The PDK used here is ASAP7 with modified .lib files: the timing, capacitance and power values were changed, while the .lef, .gds and wire RC files are unchanged. All results below are for the modified .lib, and differ from what the original PDK gives.

`src/rtl/rv32i_mem_arbiter.sv`:
```
// rv32i_mem_arbiter: shares the data-memory port between fetch and load/store,
// with starvation guard, pre-access legality check and access timeout.
module rv32i_mem_arbiter #(
    parameter int MAX_WAIT   = 15,
    parameter int STARVE_LIM = 4
) (
    input  logic        clk,
    input  logic        reset_n,
    input  logic        if_req,
    input  logic [31:0] if_addr,
    output logic [31:0] if_rdata,
    output logic        if_valid,
    output logic        if_err,
    input  logic        d_req,
    input  logic        d_we,
    input  logic [31:0] d_addr,
    input  logic [31:0] d_wdata,
    input  logic [1:0]  d_size,
    output logic [31:0] d_rdata,
    output logic        d_valid,
    output logic        d_err,
    output logic [31:0] MemAddr,
    output logic [31:0] toMem,
    output logic        MemRead,
    output logic        MemWrite,
    output logic [1:0]  addMemControl,
    input  logic [31:0] fromMem,
    input  logic        mem_ready,
    output logic        busy
);
    localparam logic [1:0] IDLE    = 2'd0;
    localparam logic [1:0] GNT_I   = 2'd1;
    localparam logic [1:0] GNT_D   = 2'd2;
    localparam logic [1:0] ERR_RSP = 2'd3;
    localparam int WW = $clog2(MAX_WAIT + 1);
    localparam int SW = $clog2(STARVE_LIM + 1);

    logic [1:0]    state_q, state_d;
    logic [WW-1:0] wait_q, wait_d;
    logic [SW-1:0] starve_q, starve_d;
    logic [31:0]   if_rdata_q, if_rdata_d, d_rdata_q, d_rdata_d;
    logic [31:0]   mem_addr_q, mem_addr_d, to_mem_q, to_mem_d;
    logic          if_valid_q, if_valid_d, if_err_q, if_err_d;
    logic          d_valid_q, d_valid_d, d_err_q, d_err_d;
    logic          mem_read_q, mem_read_d, mem_write_q, mem_write_d;
    logic [1:0]    mem_size_q, mem_size_d;
    logic          grant, done, tmo, stay, arb, i_el, d_el, pick_d, pick_i, i_bad, d_bad;

    always_comb begin
        grant = state_q == GNT_I || state_q == GNT_D;
        done = grant && mem_ready;
        tmo = grant && !mem_ready && wait_q == WW'(MAX_WAIT - 1);
        stay = grant && !mem_ready && !tmo;
        arb = !grant || done;
        // the requester completing on this edge does not compete again on it
        i_el = if_req && !(done && state_q == GNT_I);
        d_el = d_req && !(done && state_q == GNT_D);
        pick_d = d_el && (!i_el || starve_q < SW'(STARVE_LIM));
        pick_i = i_el && !pick_d;
        i_bad = if_addr[1:0] != 2'b00;
        d_bad = d_size == 2'b11 || (d_size == 2'b01 && d_addr[0]) || (d_size == 2'b10 && d_addr[1:0] != 2'b00);
        state_d = state_q;
        wait_d = grant ? wait_q + WW'(1) : wait_q;
        starve_d = starve_q;
        if_rdata_d = if_rdata_q;
        d_rdata_d = d_rdata_q;
        if_valid_d = 1'b0;
        if_err_d = 1'b0;
        d_valid_d = 1'b0;
        d_err_d = 1'b0;
        mem_addr_d = stay ? mem_addr_q : '0;
        to_mem_d = stay ? to_mem_q : '0;
        mem_read_d = stay ? mem_read_q : 1'b0;
        mem_write_d = stay ? mem_write_q : 1'b0;
        mem_size_d = stay ? mem_size_q : 2'b00;
        if (done && state_q == GNT_I) begin
            if_valid_d = 1'b1;
            if_rdata_d = fromMem;
        end
        if (done && state_q == GNT_D) begin
            d_valid_d = 1'b1;
            d_rdata_d = mem_write_q ? d_rdata_q : fromMem;
        end
        if (tmo) begin
            state_d = IDLE;
            if_valid_d = state_q == GNT_I;
            if_err_d = state_q == GNT_I;
            if_rdata_d = state_q == GNT_I ? '0 : if_rdata_q;
            d_valid_d = state_q == GNT_D;
            d_err_d = state_q == GNT_D;
            d_rdata_d = state_q == GNT_D ? '0 : d_rdata_q;
        end
        if (arb) begin
            state_d = IDLE;
            if (pick_d) begin
                starve_d = i_el ? starve_q + SW'(1) : starve_q;
                state_d = d_bad ? ERR_RSP : GNT_D;
                d_valid_d = d_bad;
                d_err_d = d_bad;
                d_rdata_d = d_bad ? '0 : d_rdata_d;
                wait_d = '0;
                mem_addr_d = d_bad ? '0 : d_addr;
                to_mem_d = d_bad ? '0 : d_wdata;
                mem_read_d = !d_bad && !d_we;
                mem_write_d = !d_bad && d_we;
                mem_size_d = d_bad ? 2'b00 : d_size;
            end else if (pick_i) begin
                starve_d = '0;
                state_d = i_bad ? ERR_RSP : GNT_I;
                if_valid_d = i_bad;
                if_err_d = i_bad;
                if_rdata_d = i_bad ? '0 : if_rdata_d;
                wait_d = '0;
                mem_addr_d = i_bad ? '0 : if_addr;
                mem_read_d = !i_bad;
                mem_size_d = i_bad ? 2'b00 : 2'b10;
            end
        end
    end

    always_ff @(posedge clk or negedge reset_n) begin
        if (!reset_n) begin
            state_q <= IDLE;
            wait_q <= '0;
            starve_q <= '0;
            if_rdata_q <= '0;
            d_rdata_q <= '0;
            if_valid_q <= 1'b0;
            if_err_q <= 1'b0;
            d_valid_q <= 1'b0;
            d_err_q <= 1'b0;
            mem_addr_q <= '0;
            to_mem_q <= '0;
            mem_read_q <= 1'b0;
            mem_write_q <= 1'b0;
            mem_size_q <= 2'b00;
        end else begin
            state_q <= state_d;
            wait_q <= wait_d;
            starve_q <= starve_d;
            if_rdata_q <= if_rdata_d;
            d_rdata_q <= d_rdata_d;
            if_valid_q <= if_valid_d;
            if_err_q <= if_err_d;
            d_valid_q <= d_valid_d;
            d_err_q <= d_err_d;
            mem_addr_q <= mem_addr_d;
            to_mem_q <= to_mem_d;
            mem_read_q <= mem_read_d;
            mem_write_q <= mem_write_d;
            mem_size_q <= mem_size_d;
        end
    end

    assign if_rdata = if_rdata_q;
    assign if_valid = if_valid_q;
    assign if_err = if_err_q;
    assign d_rdata = d_rdata_q;
    assign d_valid = d_valid_q;
    assign d_err = d_err_q;
    assign MemAddr = mem_addr_q;
    assign toMem = to_mem_q;
    assign MemRead = mem_read_q;
    assign MemWrite = mem_write_q;
    assign addMemControl = mem_size_q;
    assign busy = state_q == GNT_I || state_q == GNT_D;
endmodule

```
`config.mk`:
```
export PLATFORM = asap7
export DESIGN_NAME = rv32i_mem_arbiter
export DESIGN_NICKNAME = d
export VERILOG_FILES = /design/src/rtl/rv32i_mem_arbiter.sv
export SDC_FILE = /design/constraint.sdc
export NUM_CORES = 1
export LEC_CHECK = 0
export ABC_CLOCK_PERIOD_IN_PS = 220
export BC_NLDM_LIB_FILES = /design/modified/asap7sc7p5t_AO_RVT_FF_nldm_211120.lib /design/modified/asap7sc7p5t_INVBUF_RVT_FF_nldm_220122.lib /design/modified/asap7sc7p5t_OA_RVT_FF_nldm_211120.lib /design/modified/asap7sc7p5t_SIMPLE_RVT_FF_nldm_211120.lib /design/modified/asap7sc7p5t_SEQ_RVT_FF_nldm_220123.lib
export BUFFER_PORTS_ARGS = -buffer_cell BUFx2_ASAP7_75t_R
export CORE_ASPECT_RATIO = 0.9
export CORE_MARGIN = 1
export CORE_UTILIZATION = 47
export CORNER = BC
export DETAILED_ROUTE_END_ITERATION = 12
export PLACE_DENSITY = 0.74
export SYNTH_ARGS = -nofsm -noshare
export SYNTH_HDL_FRONTEND = slang
export SYNTH_SLANG_ARGS = --single-unit
```
`constraint.sdc`:
```
# times in ps, capacitances in fF
create_clock -name clk -period 220 [get_ports clk]
set_clock_uncertainty 15 [all_clocks]
set_input_delay 44 -clock clk [delete_from_list [all_inputs] [get_ports clk]]
set_output_delay 44 -clock clk [all_outputs]
set_load 10 [all_outputs]
```
`asap7_excerpts/config.mk`:
```
# Excerpt of asap7/config.mk
# The design's config.mk overrides what is set with ?=.
export DONT_USE_CELLS          = *x1p*_ASAP7* *xp*_ASAP7*
export DONT_USE_CELLS          += SDF* ICG*
export PLACE_DENSITY ?= 0.60
export MIN_ROUTING_LAYER       ?= M2
export MIN_CLK_ROUTING_LAYER   ?= M4
export MAX_ROUTING_LAYER       ?= M7
```
`asap7_excerpts/tech.lef`:
```
# Excerpt of asap7/lef/asap7_tech_1x_201209.lef
LAYER M1
  TYPE ROUTING ;
  DIRECTION VERTICAL ;
  PITCH 0.036 ;
  WIDTH 0.018 ;
END M1
LAYER M2
  TYPE ROUTING ;
  DIRECTION HORIZONTAL ;
  WIDTH 0.018 ;
  PITCH 0.045 0.036 ;
END M2
LAYER M3
  TYPE ROUTING ;
  DIRECTION VERTICAL ;
  PITCH 0.036 ;
  WIDTH 0.018 ;
END M3
LAYER M4
  TYPE ROUTING ;
  DIRECTION HORIZONTAL ;
  PITCH 0.048 ;
  WIDTH 0.024 ;
END M4
LAYER M5
  TYPE ROUTING ;
  DIRECTION VERTICAL ;
  PITCH 0.048 ;
  WIDTH 0.024 ;
END M5
LAYER M6
  TYPE ROUTING ;
  DIRECTION HORIZONTAL ;
  PITCH 0.064 ;
  WIDTH 0.032 ;
END M6
LAYER M7
  TYPE ROUTING ;
  DIRECTION VERTICAL ;
  PITCH 0.064 ;
  WIDTH 0.032 ;
  TYPE ROUTING ;
  DIRECTION VERTICAL ;
END M7
# Excerpt of asap7/lef/asap7sc7p5t_28_R_1x_220121a.lef
SITE asap7sc7p5t
  CLASS CORE ;
  SIZE 0.054 BY 0.270 ;
END asap7sc7p5t
```
`asap7_excerpts/setRC.tcl`:
```
# Excerpt of asap7/setRC.tcl
# kohm/um and fF/um, for estimates until the routed wires are extracted.
set_layer_rc -layer M2 -resistance 4.62311E-02 -capacitance 1.84542E-01
set_layer_rc -layer M3 -resistance 3.63251E-02 -capacitance 1.53955E-01
set_layer_rc -layer M4 -resistance 2.03083E-02 -capacitance 1.89434E-01
set_layer_rc -layer M5 -resistance 1.93005E-02 -capacitance 1.71593E-01
set_layer_rc -layer M6 -resistance 1.18619E-02 -capacitance 1.76146E-01
set_layer_rc -layer M7 -resistance 1.25311E-02 -capacitance 1.47030E-01
set_wire_rc -signal -resistance 3.23151E-02 -capacitance 1.73323E-01
set_wire_rc -clock -resistance 5.13971E-02 -capacitance 1.44549E-01
```
`asap7_excerpts/modified/cells.lib`:
```
/* Modified .lib (not the original ASAP7 values) */
/* Excerpt of the modified library that the flow read. It holds, for a selection of cell families,
   the type with the most instances after synthesis (run 1). It also covers part of the worst setup
   path after synthesis (run 1). Delay tables are given for some arcs of that path, cut to the rows
   and columns near its slews and loads. Where several tables fit an arc's edges, the slowest sets
   its delay; tables that set no delay on this path are left out. Further tables are examples, with
   their first few index points only. Units and nominal conditions, the same in each file, are given
   once. Everything else is left out. */
/* /design/modified/asap7sc7p5t_AO_RVT_FF_nldm_211120.lib (modified) */
library (asap7sc7p5t_AO_RVT_FF_nldm_211120) {
  delay_model : table_lookup;
  capacitive_load_unit (1,ff);
  leakage_power_unit : "1pW";
  time_unit : "1ps";
  voltage_unit : "1V";
  nom_voltage : 0.77;
  lu_table_template (delay_template_7x7_x1) {
    variable_1 : input_net_transition;
    variable_2 : total_output_net_capacitance;
  }
  power_lut_template (power_template_7x7_x1) {
    variable_1 : input_transition_time;
    variable_2 : total_output_net_capacitance;
  }
  cell (AO221x1_ASAP7_75t_R) {
    area : 0.1458;
    pin (Y) {
      direction : output;
      function : "(A1 * A2) + (B1 * B2) + (C)";
      timing () {
        related_pin : "A2";
        timing_sense : positive_unate;
        timing_type : combinational;
        when : "(A1 * !B1 * !B2 * !C)";
        cell_rise (delay_template_7x7_x1) {
          index_1 ("20, 40");
          index_2 ("0.72, 1.44");
          values ( \
            "21.2746, 23.6758", \
            "24.3861, 26.8292" \
          );
        }
      }
    }
    pin (A1) {
      direction : input;
      capacitance : 0.639766;
      rise_capacitance : 0.630594;
      fall_capacitance : 0.639766;
    }
    pin (A2) {
      direction : input;
      capacitance : 0.598059;
      rise_capacitance : 0.594589;
      fall_capacitance : 0.598059;
    }
    pin (B1) {
      direction : input;
      capacitance : 0.695931;
      rise_capacitance : 0.695914;
      fall_capacitance : 0.695931;
    }
    pin (B2) {
      direction : input;
      capacitance : 0.655855;
      rise_capacitance : 0.655855;
      fall_capacitance : 0.649663;
    }
    pin (C) {
      direction : input;
      capacitance : 0.651983;
      rise_capacitance : 0.642559;
      fall_capacitance : 0.651983;
    }
  }
  cell (AO22x1_ASAP7_75t_R) {
    area : 0.13122;
    leakage_power () {
      value : 107.816;
    }
    pin (Y) {
      direction : output;
      function : "(A1 * A2) + (B1 * B2)";
      internal_power () {
        related_pin : "B2";
        when : "(!A1 * !A2 * B1)";
        rise_power (power_template_7x7_x1) {
          index_1 ("5, 10");
          index_2 ("0.72, 1.44");
          values ( \
            "0.242195, 0.252098", \
            "0.233977, 0.243303" \
          );
        }
      }
    }
    pin (A1) {
      direction : input;
      capacitance : 0.506448;
      rise_capacitance : 0.506448;
      fall_capacitance : 0.506162;
    }
    pin (A2) {
      direction : input;
      capacitance : 0.550333;
      rise_capacitance : 0.543577;
      fall_capacitance : 0.550333;
    }
    pin (B1) {
      direction : input;
      capacitance : 0.536173;
      rise_capacitance : 0.536173;
      fall_capacitance : 0.529839;
    }
    pin (B2) {
      direction : input;
      capacitance : 0.568677;
      rise_capacitance : 0.568677;
      fall_capacitance : 0.567973;
    }
  }
}
/* /design/modified/asap7sc7p5t_INVBUF_RVT_FF_nldm_220122.lib (modified) */
library (asap7sc7p5t_INVBUF_RVT_FF_nldm_211120) {
  lu_table_template (delay_template_7x7_x1) {
    variable_1 : input_net_transition;
    variable_2 : total_output_net_capacitance;
  }
  cell (BUFx2_ASAP7_75t_R) {
    area : 0.0729;
    leakage_power () {
      value : 87.8484;
    }
    pin (Y) {
      direction : output;
      function : "A";
      timing () {
        related_pin : "A";
        timing_sense : positive_unate;
        timing_type : combinational;
        cell_rise (delay_template_7x7_x1) {
          index_1 ("5, 10, 20, 40");
          index_2 ("2.88, 5.76, 11.52");
          values ( \
            "15.2973, 19.4394, 27.277", \
            "16.8487, 20.9934, 28.8295", \
            "19.5942, 23.7283, 31.5634", \
            "23.4158, 27.5636, 35.4734" \
          );
        }
      }
    }
    pin (A) {
      direction : input;
      capacitance : 0.640517;
      rise_capacitance : 0.640517;
      fall_capacitance : 0.640144;
    }
  }
  cell (INVx1_ASAP7_75t_R) {
    area : 0.04374;
    leakage_power () {
      value : 30.0069;
    }
    pin (Y) {
      direction : output;
      function : "!A";
    }
    pin (A) {
      direction : input;
      capacitance : 0.717902;
      rise_capacitance : 0.717862;
      fall_capacitance : 0.717902;
    }
  }
  cell (INVx2_ASAP7_75t_R) {
    area : 0.05832;
    pin (Y) {
      direction : output;
      function : "!A";
      timing () {
        related_pin : "A";
        timing_sense : negative_unate;
        timing_type : combinational;
        cell_rise (delay_template_7x7_x1) {
          index_1 ("10, 20");
          index_2 ("5.76, 11.52, 23.04");
          values ( \
            "16.7693, 27.1509, 47.7663", \
            "21.5409, 31.9177, 52.4216" \
          );
        }
      }
    }
    pin (A) {
      direction : input;
      capacitance : 1.38647;
      rise_capacitance : 1.38546;
      fall_capacitance : 1.38647;
    }
  }
}
/* /design/modified/asap7sc7p5t_OA_RVT_FF_nldm_211120.lib (modified) */
library (asap7sc7p5t_OA_RVT_FF_nldm_211120) {
  lu_table_template (delay_template_7x7_x1) {
    variable_1 : input_net_transition;
    variable_2 : total_output_net_capacitance;
  }
  cell (OA211x2_ASAP7_75t_R) {
    area : 0.11664;
    leakage_power () {
      value : 157.114;
    }
    pin (Y) {
      direction : output;
      function : "(A1 * B * C) + (A2 * B * C)";
      timing () {
        related_pin : "A1";
        timing_sense : positive_unate;
        timing_type : combinational;
        cell_rise (delay_template_7x7_x1) {
          index_1 ("5, 10");
          index_2 ("1.44, 2.88, 5.76");
          values ( \
            "15.1, 17.3499, 21.0659", \
            "16.2074, 18.3826, 22.1165" \
          );
        }
      }
    }
    pin (A1) {
      direction : input;
      capacitance : 0.654811;
      rise_capacitance : 0.649333;
      fall_capacitance : 0.654811;
    }
    pin (A2) {
      direction : input;
      capacitance : 0.690207;
      rise_capacitance : 0.689781;
      fall_capacitance : 0.690207;
    }
    pin (B) {
      direction : input;
      capacitance : 0.528791;
      rise_capacitance : 0.528791;
      fall_capacitance : 0.520652;
    }
    pin (C) {
      direction : input;
      capacitance : 0.541186;
      rise_capacitance : 0.541186;
      fall_capacitance : 0.531362;
    }
  }
}
/* /design/modified/asap7sc7p5t_SIMPLE_RVT_FF_nldm_211120.lib (modified) */
library (asap7sc7p5t_SIMPLE_RVT_FF_nldm_250407) {
  lu_table_template (delay_template_7x7) {
    variable_1 : input_net_transition;
    variable_2 : total_output_net_capacitance;
  }
  power_lut_template (power_template_7x7) {
    variable_1 : input_transition_time;
    variable_2 : total_output_net_capacitance;
  }
  cell (AND2x4_ASAP7_75t_R) {
    area : 0.1458;
    cell_leakage_power : 254.068;
    leakage_power () {
      value : 254.068;
    }
    pin (Y) {
      direction : output;
      function : "(A * B)";
      internal_power () {
        related_pin : "B";
        rise_power (power_template_7x7) {
          index_1 ("5, 10");
          index_2 ("2.88, 5.76");
          values ( \
            "2.10759, 2.17871", \
            "2.07647, 2.14451" \
          );
        }
      }
    }
    pin (A) {
      direction : input;
      capacitance : 0.959047;
      rise_capacitance : 0.959047;
      fall_capacitance : 0.939828;
    }
    pin (B) {
      direction : input;
      capacitance : 0.924205;
      rise_capacitance : 0.922564;
      fall_capacitance : 0.924205;
    }
  }
  cell (AND3x1_ASAP7_75t_R) {
    area : 0.08748;
    pin (Y) {
      direction : output;
      function : "(A * B * C)";
      timing () {
        related_pin : "B";
        timing_sense : positive_unate;
        timing_type : combinational;
        cell_rise (delay_template_7x7) {
          index_1 ("40, 80");
          index_2 ("0.72, 1.44, 2.88");
          values ( \
            "28.295, 31.701, 37.4976", \
            "33.3153, 36.7889, 42.6376" \
          );
        }
      }
    }
    pin (A) {
      direction : input;
      capacitance : 0.555324;
      rise_capacitance : 0.554559;
      fall_capacitance : 0.555324;
    }
    pin (B) {
      direction : input;
      capacitance : 0.52058;
      rise_capacitance : 0.52058;
      fall_capacitance : 0.511085;
    }
    pin (C) {
      direction : input;
      capacitance : 0.548604;
      rise_capacitance : 0.548604;
      fall_capacitance : 0.538456;
    }
  }
  cell (NAND2x1_ASAP7_75t_R) {
    area : 0.08748;
    cell_leakage_power : 95.6599;
    leakage_power () {
      value : 95.6599;
    }
    pin (Y) {
      direction : output;
      function : "(!A) + (!B)";
      timing () {
        related_pin : "A";
        timing_sense : negative_unate;
        timing_type : combinational;
        cell_rise (delay_template_7x7) {
          index_1 ("5, 10");
          index_2 ("0.72, 1.44");
          values ( \
            "5.9713, 7.51304", \
            "7.23336, 8.78431" \
          );
        }
      }
    }
    pin (A) {
      direction : input;
      capacitance : 0.917133;
      rise_capacitance : 0.917133;
      fall_capacitance : 0.888513;
    }
    pin (B) {
      direction : input;
      capacitance : 0.918467;
      rise_capacitance : 0.917099;
      fall_capacitance : 0.918467;
    }
  }
  cell (NOR2x1_ASAP7_75t_R) {
    area : 0.08748;
    cell_leakage_power : 71.5617;
    leakage_power () {
      value : 71.5617;
    }
    pin (Y) {
      direction : output;
      function : "(!A * !B)";
      timing () {
        related_pin : "A";
        timing_sense : negative_unate;
        timing_type : combinational;
        cell_rise (delay_template_7x7) {
          index_1 ("5, 10, 20");
          index_2 ("0.72, 1.44, 2.88");
          values ( \
            "5.28561, 6.75721, 9.63547", \
            "6.23502, 7.75359, 10.6463", \
            "7.45817, 9.26872, 12.4829" \
          );
        }
      }
    }
    pin (A) {
      direction : input;
      capacitance : 1.41627;
      rise_capacitance : 1.36858;
      fall_capacitance : 1.41627;
    }
    pin (B) {
      direction : input;
      capacitance : 1.43545;
      rise_capacitance : 1.43545;
      fall_capacitance : 1.4329;
    }
  }
  cell (OR2x2_ASAP7_75t_R) {
    area : 0.08748;
    cell_leakage_power : 106.799;
    leakage_power () {
      value : 106.799;
    }
    pin (Y) {
      direction : output;
      function : "(A) + (B)";
      timing () {
        related_pin : "A";
        timing_sense : positive_unate;
        timing_type : combinational;
        cell_rise (delay_template_7x7) {
          index_1 ("5, 10");
          index_2 ("1.44, 2.88, 5.76");
          values ( \
            "19.4258, 22.629, 28.2759", \
            "21.5484, 24.7433, 30.4006" \
          );
        }
      }
    }
    pin (A) {
      direction : input;
      capacitance : 0.493742;
      rise_capacitance : 0.482899;
      fall_capacitance : 0.493742;
    }
    pin (B) {
      direction : input;
      capacitance : 0.491956;
      rise_capacitance : 0.491956;
      fall_capacitance : 0.491465;
    }
  }
  cell (TIEHIx1_ASAP7_75t_R) {
    area : 0.04374;
    cell_leakage_power : 0.916737;
    leakage_power () {
      value : 0.916737;
    }
    pin (H) {
      direction : output;
      function : "1";
    }
  }
  cell (XNOR2x2_ASAP7_75t_R) {
    area : 0.16038;
    cell_leakage_power : 128.123;
    leakage_power () {
      value : 128.123;
    }
    pin (Y) {
      direction : output;
      function : "(A * B) + (!A * !B)";
      timing () {
        related_pin : "B";
        timing_sense : negative_unate;
        timing_type : combinational;
        when : "!A";
        cell_fall (delay_template_7x7) {
          index_1 ("5, 10, 20, 40");
          index_2 ("2.88, 5.76");
          values ( \
            "22.5384, 26.0667", \
            "23.5303, 27.0581", \
            "25.1169, 28.6527", \
            "27.2907, 30.7962" \
          );
        }
      }
    }
    pin (A) {
      direction : input;
      capacitance : 1.14717;
      rise_capacitance : 1.14038;
      fall_capacitance : 1.14717;
    }
    pin (B) {
      direction : input;
      capacitance : 1.0752;
      rise_capacitance : 1.0752;
      fall_capacitance : 0.97331;
    }
  }
}
/* /design/modified/asap7sc7p5t_SEQ_RVT_FF_nldm_220123.lib (modified) */
library (asap7sc7p5t_SEQ_RVT_FF_nldm_220123) {
  lu_table_template (delay_template_7x7) {
    variable_1 : input_net_transition;
    variable_2 : total_output_net_capacitance;
  }
  power_lut_template (passive_power_template_7x1) {
    variable_1 : input_transition_time;
  }
  cell (DFFASRHQNx1_ASAP7_75t_R) {
    area : 0.37908;
    leakage_power () {
      value : 160.164;
    }
    pin (QN) {
      direction : output;
      function : "IQN";
      timing () {
        related_pin : "CLK";
        timing_sense : non_unate;
        timing_type : rising_edge;
        cell_rise (delay_template_7x7) {
          index_1 ("5, 10");
          index_2 ("0.72, 1.44, 2.88");
          values ( \
            "38.4217, 42.0948, 48.1576", \
            "39.9974, 43.681, 49.7467" \
          );
        }
      }
    }
    pin (CLK) {
      direction : input;
      capacitance : 0.538373;
      rise_capacitance : 0.538373;
      fall_capacitance : 0.538165;
      internal_power () {
        when : "(!D * !RESETN * !SETN * !QN)";
        rise_power (passive_power_template_7x1) {
          index_1 ("5, 10, 20");
          values ( \
            "0.44154, 0.435151, 0.428963" \
          );
        }
      }
    }
    pin (D) {
      direction : input;
      capacitance : 0.667069;
      rise_capacitance : 0.667069;
      fall_capacitance : 0.663947;
    }
    pin (RESETN) {
      direction : input;
      capacitance : 0.859113;
      rise_capacitance : 0.859113;
      fall_capacitance : 0.856324;
    }
    pin (SETN) {
      direction : input;
      capacitance : 1.24597;
      rise_capacitance : 1.24346;
      fall_capacitance : 1.24597;
    }
    ff (IQN,IQNN) {
      clear : "!SETN";
      clocked_on : "CLK";
      next_state : "!D";
      preset : "!RESETN";
    }
  }
}
```
# results with the modified .lib
# Cells and area after synthesis (run 1), for the excerpt's cell types

Instances and area:

| library cell                  | number | total area (µm²) |
|---|---|---|
| DFFASRHQNx1                   | 145    | 54.967 |
| INVx1                         | 144    | 6.299 |
| AO22x1                        | 65     | 8.529 |
| AND2x4                        | 53     | 7.727 |
| BUFx2                         | 48     | 3.499 |
| OA211x2                       | 32     | 3.732 |
| NAND2x1                       | 10     | 0.875 |
| AND3x1                        | 8      | 0.700 |
| NOR2x1                        | 4      | 0.350 |
| OR2x2                         | 4      | 0.350 |
| XNOR2x2                       | 2      | 0.321 |
| AO221x1                       | 2      | 0.292 |
| INVx2                         | 2      | 0.117 |
| TIEHIx1                       | 1      | 0.044 |
| types not in the excerpt (22) | 182    | 19.348 |
| total                         | 702    | 107.148 |

# Slew, load and delay along the worst setup path after synthesis (run 1)

No wires, ideal clock.

Path kind: reg2reg
Launch clock arrival: 0.0 ps

Arc by arc:

| library cell | pins      | edges        | input slew (ps) | load (fF) | arc delay (ps) |
|---|---|---|---|---|---|
| DFFASRHQNx1  | CLK -> QN | rise -> rise | 0.0             | 1.93      | 42.6 |
| BUFx4f       | A -> Y    | rise -> rise | 22.3            | 8.99      | 21.8 |
| XNOR2x2      | B -> Y    | rise -> fall | 17.0            | 4.22      | 26.3 |
| INVx2        | A -> Y    | fall -> rise | 13.4            | 10.52     | 27.0 |
| AND3x1       | B -> Y    | rise -> rise | 45.0            | 0.64      | 28.6 |
| BUFx2        | A -> Y    | rise -> rise | 11.9            | 5.08      | 20.5 |
| BUFx2        | A -> Y    | rise -> rise | 18.2            | 6.55      | 24.3 |
| AO221x1      | A2 -> Y   | rise -> rise | 22.7            | 0.67      | 21.5 |

Arrival time: 212.5 ps
Required time: 189.4 ps
Slack: -23.1 ps

# results with the modified .lib
==> qor.yml, run 1 <==
gp_congestion: 0.574
root_buffer: "BUFx4"
synth_area_um2: 107
h-tree-depth: 4
totalPowerFinal_uw: 8670
power.leakage_uw: 0.0976
routedLengthm2_um: 949
critPathKind: "reg2reg"
clkPwrFrac_pct: 15.1
grt_max_degree: 41
outcome: "complete, but fails checks"
seqPwrFrac_pct: 22.2
drt_iter0_drc: 195
via_per_inst: 6.67
dp_hpwl_um: 2000
wl_m4_um: 435
multi_input_area_um2: 42.0
area_delta_synth_final_pct: 50.3
overflow: 0
critical_path_peak_fanout: 8
sw_frac_of_total_pct: 36.7
path_clk_slew_ps: 15
p_comb_share_pct: 62.8
crit_path_end_kind: "flop"
num-fill-cells: 1055
yosysSeqAreaShare_pct: 51.3
ys_top_cells_by_count: "DFFASRHQNx1 (145), INVx1 (144), AO22x1 (65)"
coreArea_um2: 223
clock-sinks: 145
netlist_instances: 702
rows: 52
violations: "setup timing"
synth.area.top_cells: "DFFASRHQNx1 (51%), AO22x1 (8.0%), AND2x4 (7.2%), AO32x1 (7.0%), INVx1 (5.9%)"
fin_ws_ps: -19.4
hold_class: "in2async"
yosys_warnings: 1
die-area_um2: 292
async_flop_share_pct: 100
start_util_pct: 48.1
synth.top_cell.area_share_pct: 51.3
ys_types: 36
slew_headroom_pct: 64.1
die_w_um: 17.9
synth_ff_type: "DFFASRHQNx1"
powerDensity_mw_per_mm2: 53800
fmax_mhz: 4180
grt.total_usage_pct: 12.1
fin_cells: 1428
grt_pass1_vias: 8811
drc: 0
r2r-end: "d_rdata[9]"
final-hold-violation-count: 0
io_pins: 273
cp-start-kind: "flop"
regToRegStartpoint: "state_q[1]"
setup_viol: 112
yosysMostFrequentCell: "DFFASRHQNx1"
fin_tns_setup_ps: -979
ant_nets: 0
cts_buffers: 17
dr.pass1.iters: 4
dr_wl_m3_um: 1530
dp.cells: 1221
worstPathRequired_ps: 263
grt_pass1_wl_um: 4550
cts_tree: "done"
worstMarginPinSlew_ps: 115
vias: 9530
wl_um: 3090
portBuffers: 272
dpl_worst_slack_ps: -6.27
r2r_cells: 7
clock_latency_ps: 65
whs_ps: 2.02
drive_above_1_share_pct: 54.2
synth_seq_cells: 145
worstPathArrival_ps: 283
ir_worst_vdd_mv: 23.4
diodes: 0
r2r_slack_ps: -19
dieHeight_um: 16.3
syn_avg_cell_area_um2: 0.153
min_period_over_period_pct: 109
final_nets: 1448
max-clock-path-buffers: 2
cap_violations: 0
netSwitchingPower_uw: 3180
wl_per_cell_um: 2.16
intPower_uw: 5490
synth_top_area_cell: "DFFASRHQNx1"
slew_viol_final: 0
grt_setup_unrepaired: "yes"
regArea_um2: 55.0
fin_crit_ps: 239
critical path, stage by stage, from the launching register on:
cell and delay (ps):
DFFASRHQNx1 46, BUFx3 21, BUFx6f 14, AND3x1 18, OR3x2 38, OR2x6 37, BUFx12f 20, OA211x2 21
area by class of cell:
class,count,area share [%]
tap,104,1.88
tie,145,3.94
clock inverter,13,1.42
sequential,145,34.1
timing repair buffer,504,26.2
inverter,147,4.08
clock buffer,18,2.24
multi-input combinational,352,26.1
layer usage:
layer / global-route usage (%) / vias up / share of wire, %
M1: - / 3460 / -
M5: 4.22 / 2 / 5.5
M7: 0.157 / - / 0.13
M2: 24.6 / 5078 / 31
M6: 0.0215 / 2 / 0
M3: 25.3 / 812 / 50
M4: 5.25 / 176 / 14
power groups by stage:
stage | registers [uW] | logic, uW | clock network, uW
after floorplan | 1940 | 3730 | 0
after global placement | 1950 | 4670 | 0
after detailed placement | 1960 | 4690 | 0
after CTS | 1920 | 5000 | 1310
after global routing | 1940 | 5540 | 1340
final | 1920 | 5440 | 1310
flip-flops by register name, summed over array words and instances, names as in the netlist:
signal / cells
if_rdata: 32
d_valid: 1
MemAddr: 32
MemWrite: 1
addMemControl: 2
starve_q: 3
d_err: 1
MemRead: 1
if_err: 1
toMem: 32
state_q: 2
wait_q: 4
d_rdata: 32
if_valid: 1
how the worst max path moves through the flow:
| stage | from | to | slack (ps) | depth (start not counted) |
|---|---|---|---|---|
| final | state_q[1] | d_rdata[9] | -19 | 7 |
| after global routing | state_q[1] | d_rdata[9] | -23 | 7 |
| after CTS | state_q[0] | busy | -19 | 4 |
| after detailed placement | mem_ready | d_rdata[13] | -6 | 7 |
| after global placement | mem_ready | d_rdata[10] | -5 | 7 |
| after floorplan | state_q[1] | d_rdata[9] | -14 | 7 |
per-stage QoR:
step | area (um^2) | utilization (%)
after floorplan | 114 | -
after global placement | 138 | 61.8
after detailed placement | 138 | 61.8
after CTS | 156 | 70.2
after global routing | 161 | 72.2
final | 161 | 72.2
cell usage in the layout, fill, tap and decap left out, drive strengths merged:
| master | instances |
|---|---|
| INV | 156 |
| NAND2 | 10 |
| OAI21 | 4 |
| NOR2 | 4 |
| OR4 | 2 |
| AOI211 | 1 |
| XOR2 | 1 |
| DFFASRHQN | 145 |
| AOI21 | 2 |
| NOR3 | 1 |
| XNOR2 | 2 |
| OR5 | 2 |
| AOI22 | 1 |
| BUF | 522 |
| OR2 | 4 |
| AND3 | 8 |
| AND2 | 96 |
| NAND3 | 1 |
| AO21 | 39 |
| AO32 | 64 |
| TIEHI | 145 |
| AND4 | 2 |
| OA21 | 5 |
| AO22 | 65 |
| CKINVDC | 4 |
| AO221 | 2 |
| OA211 | 32 |
| OR3 | 4 |
cells by family (layout without fill, tap and decap cells):
| family | Yosys count | after routing | synth area share (%) |
|---|---|---|---|
| compound gates | 215 | 215 | 23.3 |
| xor+xnor | 3 | 3 | 0.449 |
| buf+inv | 204 | 682 | 10.8 |
| flops | 145 | 145 | 51.3 |
| other cells | 1 | 145 | 0.0408 |
| simple gates | 134 | 134 | 14.1 |
timing repair:
action | CTS | global route
cloned | 5 | 10
setup endpoints to repair | 106 | 141
setup buffers | 8 | 15
pin swaps | 48 | 41
resized for setup | 39 | 76
hold endpoints to repair | 127 | 2
hold buffers | 141 | 2
(Power assumes the default switching activity.)
==> run 2, diff against run 1 <==
--- a/config.mk
+++ b/config.mk
@@ -9,9 +9,10 @@
 export BC_NLDM_LIB_FILES = /design/modified/asap7sc7p5t_AO_RVT_FF_nldm_211120.lib /design/modified/asap7sc7p5t_INVBUF_RVT_FF_nldm_220122.lib /design/modified/asap7sc7p5t_OA_RVT_FF_nldm_211120.lib /design/modified/asap7sc7p5t_SIMPLE_RVT_FF_nldm_211120.lib /design/modified/asap7sc7p5t_SEQ_RVT_FF_nldm_220123.lib
 export BUFFER_PORTS_ARGS = -buffer_cell BUFx2_ASAP7_75t_R
 export CORE_ASPECT_RATIO = 0.9
-export CORE_MARGIN = 1
+export CORE_MARGIN = 2
 export CORE_UTILIZATION = 47
 export CORNER = BC
+export CTS_CLUSTER_SIZE = 10
 export DETAILED_ROUTE_END_ITERATION = 12
 export PLACE_DENSITY = 0.74
 export SYNTH_ARGS = -nofsm -noshare
# results with the modified .lib
==> run 2 against run 1 <==
Effect of this change: worst hold slack better by 0.37 ps; clock-buffer cell count increased by 1; global-route usage is 1.7 points lower; fmax barely moved; the run still ends with setup timing unresolved; cell area down 1.0%; critical path type is now reg2out.
==> qor.yml, run 2 (synthesis gave the netlist of run 1 again) <==
ant_nets: 0
hold_class: "in2reg"
slew_headroom_pct: 66.3
clock-sinks: 145
io_pins: 273
via_per_inst: 6.61
fin_tns_setup_ps: -520
routedLengthm2_um: 1010
final-hold-violation-count: 0
wl_per_cell_um: 2.29
violations: "setup timing"
drt_iter0_drc: 319
grt_pass1_vias: 8794
min_period_over_period_pct: 109
critPathKind: "reg2out"
grt.total_usage_pct: 10.4
clock_latency_ps: 65
crit_path_end_kind: "output port"
grt_max_degree: 35
die-area_um2: 365
drc: 0
fmax_mhz: 4180
worstPathArrival_ps: 180
path_clk_slew_ps: 13
slew_viol_final: 0
h-tree-depth: 4
grt_setup_unrepaired: "yes"
cap_violations: 0
mostFrequentLayoutCell: "BUFx2"
powerDensity_mw_per_mm2: 53000
dr.pass1.iters: 4
start_util_pct: 48.2
final_nets: 1451
drive_above_1_share_pct: 52.4
setup_viol: 64
outcome: "complete, but fails checks"
fin_crit_ps: 239
root_buffer: "BUFx4"
portBuffers: 272
wl_um: 3280
coreArea_um2: 222
cts_tree: "done"
dp_hpwl_um: 2290
die_w_um: 19.9
power.leakage_uw: 0.0949
rows: 52
area_delta_synth_final_pct: 48.7
vias: 9459
worstPathRequired_ps: 161
wl_m4_um: 530
cp-start-kind: "flop"
fin_ws_ps: -19.4
dr_wl_m3_um: 1530
final_util_pct: 71.7
max-clock-path-buffers: 2
dieHeight_um: 18.3
final_cell_mix: "BUFx2 (411), DFFASRHQNx1 (145), TIEHIx1 (145), INVx1 (141)"
ir_worst_vdd_mv: 23.2
worstMarginPinSlew_ps: 108
grt_pass1_wl_um: 4840
diodes: 0
overflow: 0
num-fill-cells: 1075
cts_buffers: 17
critical_path_peak_fanout: 2
gp_congestion: 0.565
==> run 2: cell count changes in the layout (fill, tap and decap cells not counted), moves of 2 or more <==
cell | before | now
AO22x1 | 38 | 64
AO22x2 | 27 | 1
BUFx12f | 9 | 4
BUFx2 | 407 | 411
BUFx3 | 45 | 48
BUFx4f | 3 | 5
BUFx6f | 39 | 37
INVx3 | 0 | 2
NAND2x1 | 5 | 7
NAND2x2 | 5 | 3
==> run 2: final timing paths <==
| check | startpoint | to | cells past startpoint | slack [ps] |
|---|---|---|---|---|
| max | state_q[1] | busy | 4 | -19 |
| min | if_addr[31] | MemAddr[31] | 4 | 2 |
| max reg2reg | state_q[0] | if_rdata[3] | 8 | -14 |
| min reg2reg | starve_q[2] | starve_q[2] | 2 | 36 |
| max in group asynchronous | reset_n | if_rdata[1] | 4 | 130 |
| min in group asynchronous | reset_n | MemWrite | 4 | 10 |
==> run 2: per-stage QoR <==
| step | total power [uW] | hold slack (ps) | area, um^2 | cells | setup WS (ps) |
|---|---|---|---|---|---|
| after detailed placement | 6680 | 35.4 | 138 | 1224 | -13.2 |
| after global routing | 8630 | 0.0369 | 159 | 1431 | -27.1 |
| after global placement | 6660 | 34.6 | 138 | 1224 | -10.9 |
| after CTS | 8260 | 0.193 | 156 | 1412 | -20.4 |
| after floorplan | 5670 | 11.4 | 114 | 846 | -14.5 |
| final | 8450 | 2.40 | 159 | 1431 | -19.4 |
==> run 2: layout make-up <==
class                   instances  area, um^2  area share (%)
clock buffers                  19        3.78            2.37
clock inverters                12        1.63            1.02
inverters                     147        6.59            4.14
multi-input cells             352        41.5            26.1
flip-flops and latches        145        55.0            34.5
well taps                     104        3.03            1.90
tie cells                     145        6.34            3.98
repair buffers                507        41.5            26.0
==> run 2: report_power, final <==
| part | total (uW) | leakage [uW] | internal (uW) | switching [uW] |
|---|---|---|---|---|
| Combinational | 5230 | 0.0775 | 2720 | 2510 |
| Clock | 1300 | 0.00452 | 831 | 469 |
| Sequential | 1920 | 0.0129 | 1790 | 127 |
| Total | 8450 | 0.0949 | 5350 | 3100 |
==> run 2: timing repair <==
item	CTS	global route
setup buffers	7	6
resized for setup	30	49
gates cloned	6	8
hold buffers	144	7
endpoints found under the setup margin	123	144
hold endpoints to repair	129	7
pin swaps	63	13
==> run 2: per-layer routing <==
metal / part of all wire [%] / global-route usage (%) / vias up
M7: 0 / 0 / -
M6: 0.061 / 0 / 0
M5: 6.3 / 4.28 / 2
M4: 16 / 5.51 / 182
M3: 47 / 20.6 / 859
M2: 31 / 21.1 / 4950
M1: - / - / 3466
==> run 2: critical path, cell delays in order (launching register included) <==
cell and delay (ps):
DFFASRHQNx1 46, BUFx3 17, XNOR2x2 25, INVx5 8, BUFx6f 15
==> run 3, diff against run 2 <==
==> constraint.sdc (replaced) <==
# times in ps, capacitances in fF
create_clock -name clk -period 220 [get_ports clk]
set_clock_uncertainty 15 [all_clocks]
set_input_delay 33 -clock clk [delete_from_list [all_inputs] [get_ports clk]]
set_output_delay 33 -clock clk [all_outputs]
set_load 10 [all_outputs]
# results with the modified .lib
==> run 3 against run 2 <==
Effect of this change: the run still ends with setup timing unresolved; cell area up 4.6%; worst hold slack lost 0.65 ps; setup slack improved by 6.8 ps; global-route usage rose by 0.72 points; sequential cell count unchanged; power is 0.89% lower; cell count up 7.6%; clock power is essentially flat.
==> qor.yml, run 3 (synthesis gave the netlist of run 1 again) <==
outcome: "complete, but fails checks"
violations: "setup timing"
final_cell_mix: "BUFx2 (544), DFFASRHQNx1 (145), TIEHIx1 (145), INVx1 (142), AO22x1 (65)"
clock_latency_ps: 65
dr.pass1.iters: 4
worstMarginPinSlew_ps: 91.1
crit_chain: "BUFx3, BUFx3, AO21x2, OR3x2, OR2x6, BUFx12f, AND2x2"
cts_buffers: 17
wl_um: 3500
slew_headroom_pct: 71.5
die-area_um2: 365
ant_nets: 0
cts_tree: "done"
vias: 10200
final_nets: 1559
final-hold-violation-count: 0
io_pins: 273
dp_hpwl_um: 2280
drive_above_1_share_pct: 55.8
whs_ps: 1.75
cp_common_cell: "BUFx3"
critical_path_peak_fanout: 12
sw_frac_of_total_pct: 37.6
crit_path_top_delay_cell: "DFFASRHQNx1"
powerDensity_mw_per_mm2: 50300
path_clk_slew_ps: 18
drt_iter0_drc: 324
grt_setup_unrepaired: "yes"
clock-sinks: 145
cp-startpoint: "state_q[0]"
root_buffer: "BUFx4"
cp_slowest_stage_delay_ps: 46
grt_pass1_wl_um: 5200
coreArea_um2: 222
dieHeight_um: 18.3
mostFrequentLayoutCell: "BUFx2"
regToRegStartpoint: "state_q[0]"
drc: 0
hold_class: "in2reg"
gp_congestion: 0.558
worst-path-buf-inv: 3
ir_worst_vdd_mv: 23.4
critPathKind: "reg2reg"
grt_max_degree: 40
slew_viol_final: 0
p_comb_share_pct: 61.3
setup_viol: 87
worstPathRequired_ps: 265
power.leakage_uw: 0.0966
start_util_pct: 48.2
seqPwrFrac_pct: 22.9
totalPowerFinal_uw: 8380
r2r_slack_ps: -13
diodes: 0
overflow: 0
via_per_inst: 6.64
fin_crit_ps: 233
fin_ws_ps: -12.6
fmax_mhz: 4300
netSwitchingPower_uw: 3150
h-tree-depth: 4
fin_cells: 1540
max-clock-path-buffers: 2
clkPwrFrac_pct: 15.8
grt.total_usage_pct: 11.2
area_delta_synth_final_pct: 55.5
rows: 52
crit_path_end_kind: "flop"
min_period_over_period_pct: 106
cap_violations: 0
cp-start-kind: "flop"
die_w_um: 19.9
worstPathArrival_ps: 277
portBuffers: 272
wl_per_cell_um: 2.27
dp.cells: 1224
grt_pass1_vias: 9545
critPathTopFamily: "simple AND/OR/NAND/NOR gates"
intPower_uw: 5230
hold_start: "d_wdata[19]"
run 3: worst register-to-register path, stage delays in order (launching register included):
cell	delay, ps
DFFASRHQNx1	46
BUFx3	19
BUFx3	19
AO21x2	19
OR3x2	33
OR2x6	34
BUFx12f	17
AND2x2	27
run 3: metrics by stage:
| step | worst slack [ps] | setup TNS [ps] | cell area [um^2] | util (%) |
|---|---|---|---|---|
| finish | -12.6 | -560 | 167 | 75.0 |
| global route | -15.2 | -981 | 167 | 75.0 |
| CTS | -9.81 | -359 | 164 | 73.8 |
| detailed placement | -8.41 | -392 | 138 | 62.2 |
| global placement | -7.13 | -281 | 138 | 62.2 |
| floorplan | -14.5 | -576 | 114 | - |
run 3: final timing paths:
path,endpoint,cells past startpoint
setup / recovery,d_rdata[31],7
hold / removal,toMem[19],5
setup reg to reg,d_rdata[31],7
hold reg to reg,starve_q[2],2
max in group asynchronous,starve_q[1],5
min in group asynchronous,toMem[3],5
run 3: routing by layer:
metal	vias up	global-route usage, %	routed length (um)
M3	1006	22.8	1710
M1	3683	-	-
M5	0	4.20	207
M6	0	0	0
M4	199	5.12	536
M7	-	0	0
M2	5339	22.6	1050
run 3: layout make-up:
class                           count  area [um^2]
Fill cell                         987         55.5
Sequential cell                   145         55.0
Timing Repair Buffer              615         48.4
Multi-Input combinational cell    352         40.9
Inverter                          147         6.59
Tie cell                          145         6.34
Clock buffer                       18         3.54
Tap cell                          104         3.03
Clock inverter                     14         2.87
run 3: what timing repair did:
item | 4_1_cts | 5_1_grt
pin swaps | 22 | 14
cloned | 2 | 2
hold buffers | 253 | 21
hold endpoints to repair | 227 | 19
setup buffers | 5 | 2
gates resized for setup | 16 | 20
endpoints found under the setup margin | 107 | 139
run 3: power by group through the flow:
stage	registers [uW]	logic, uW	clock network (uW)
4_1_cts	1920	5000	1330
6_report	1920	5130	1320
3_3_place_gp	1950	4720	0
2_1_floorplan	1940	3730	0
3_5_place_dp	1950	4730	0
5_1_grt	1930	5250	1360
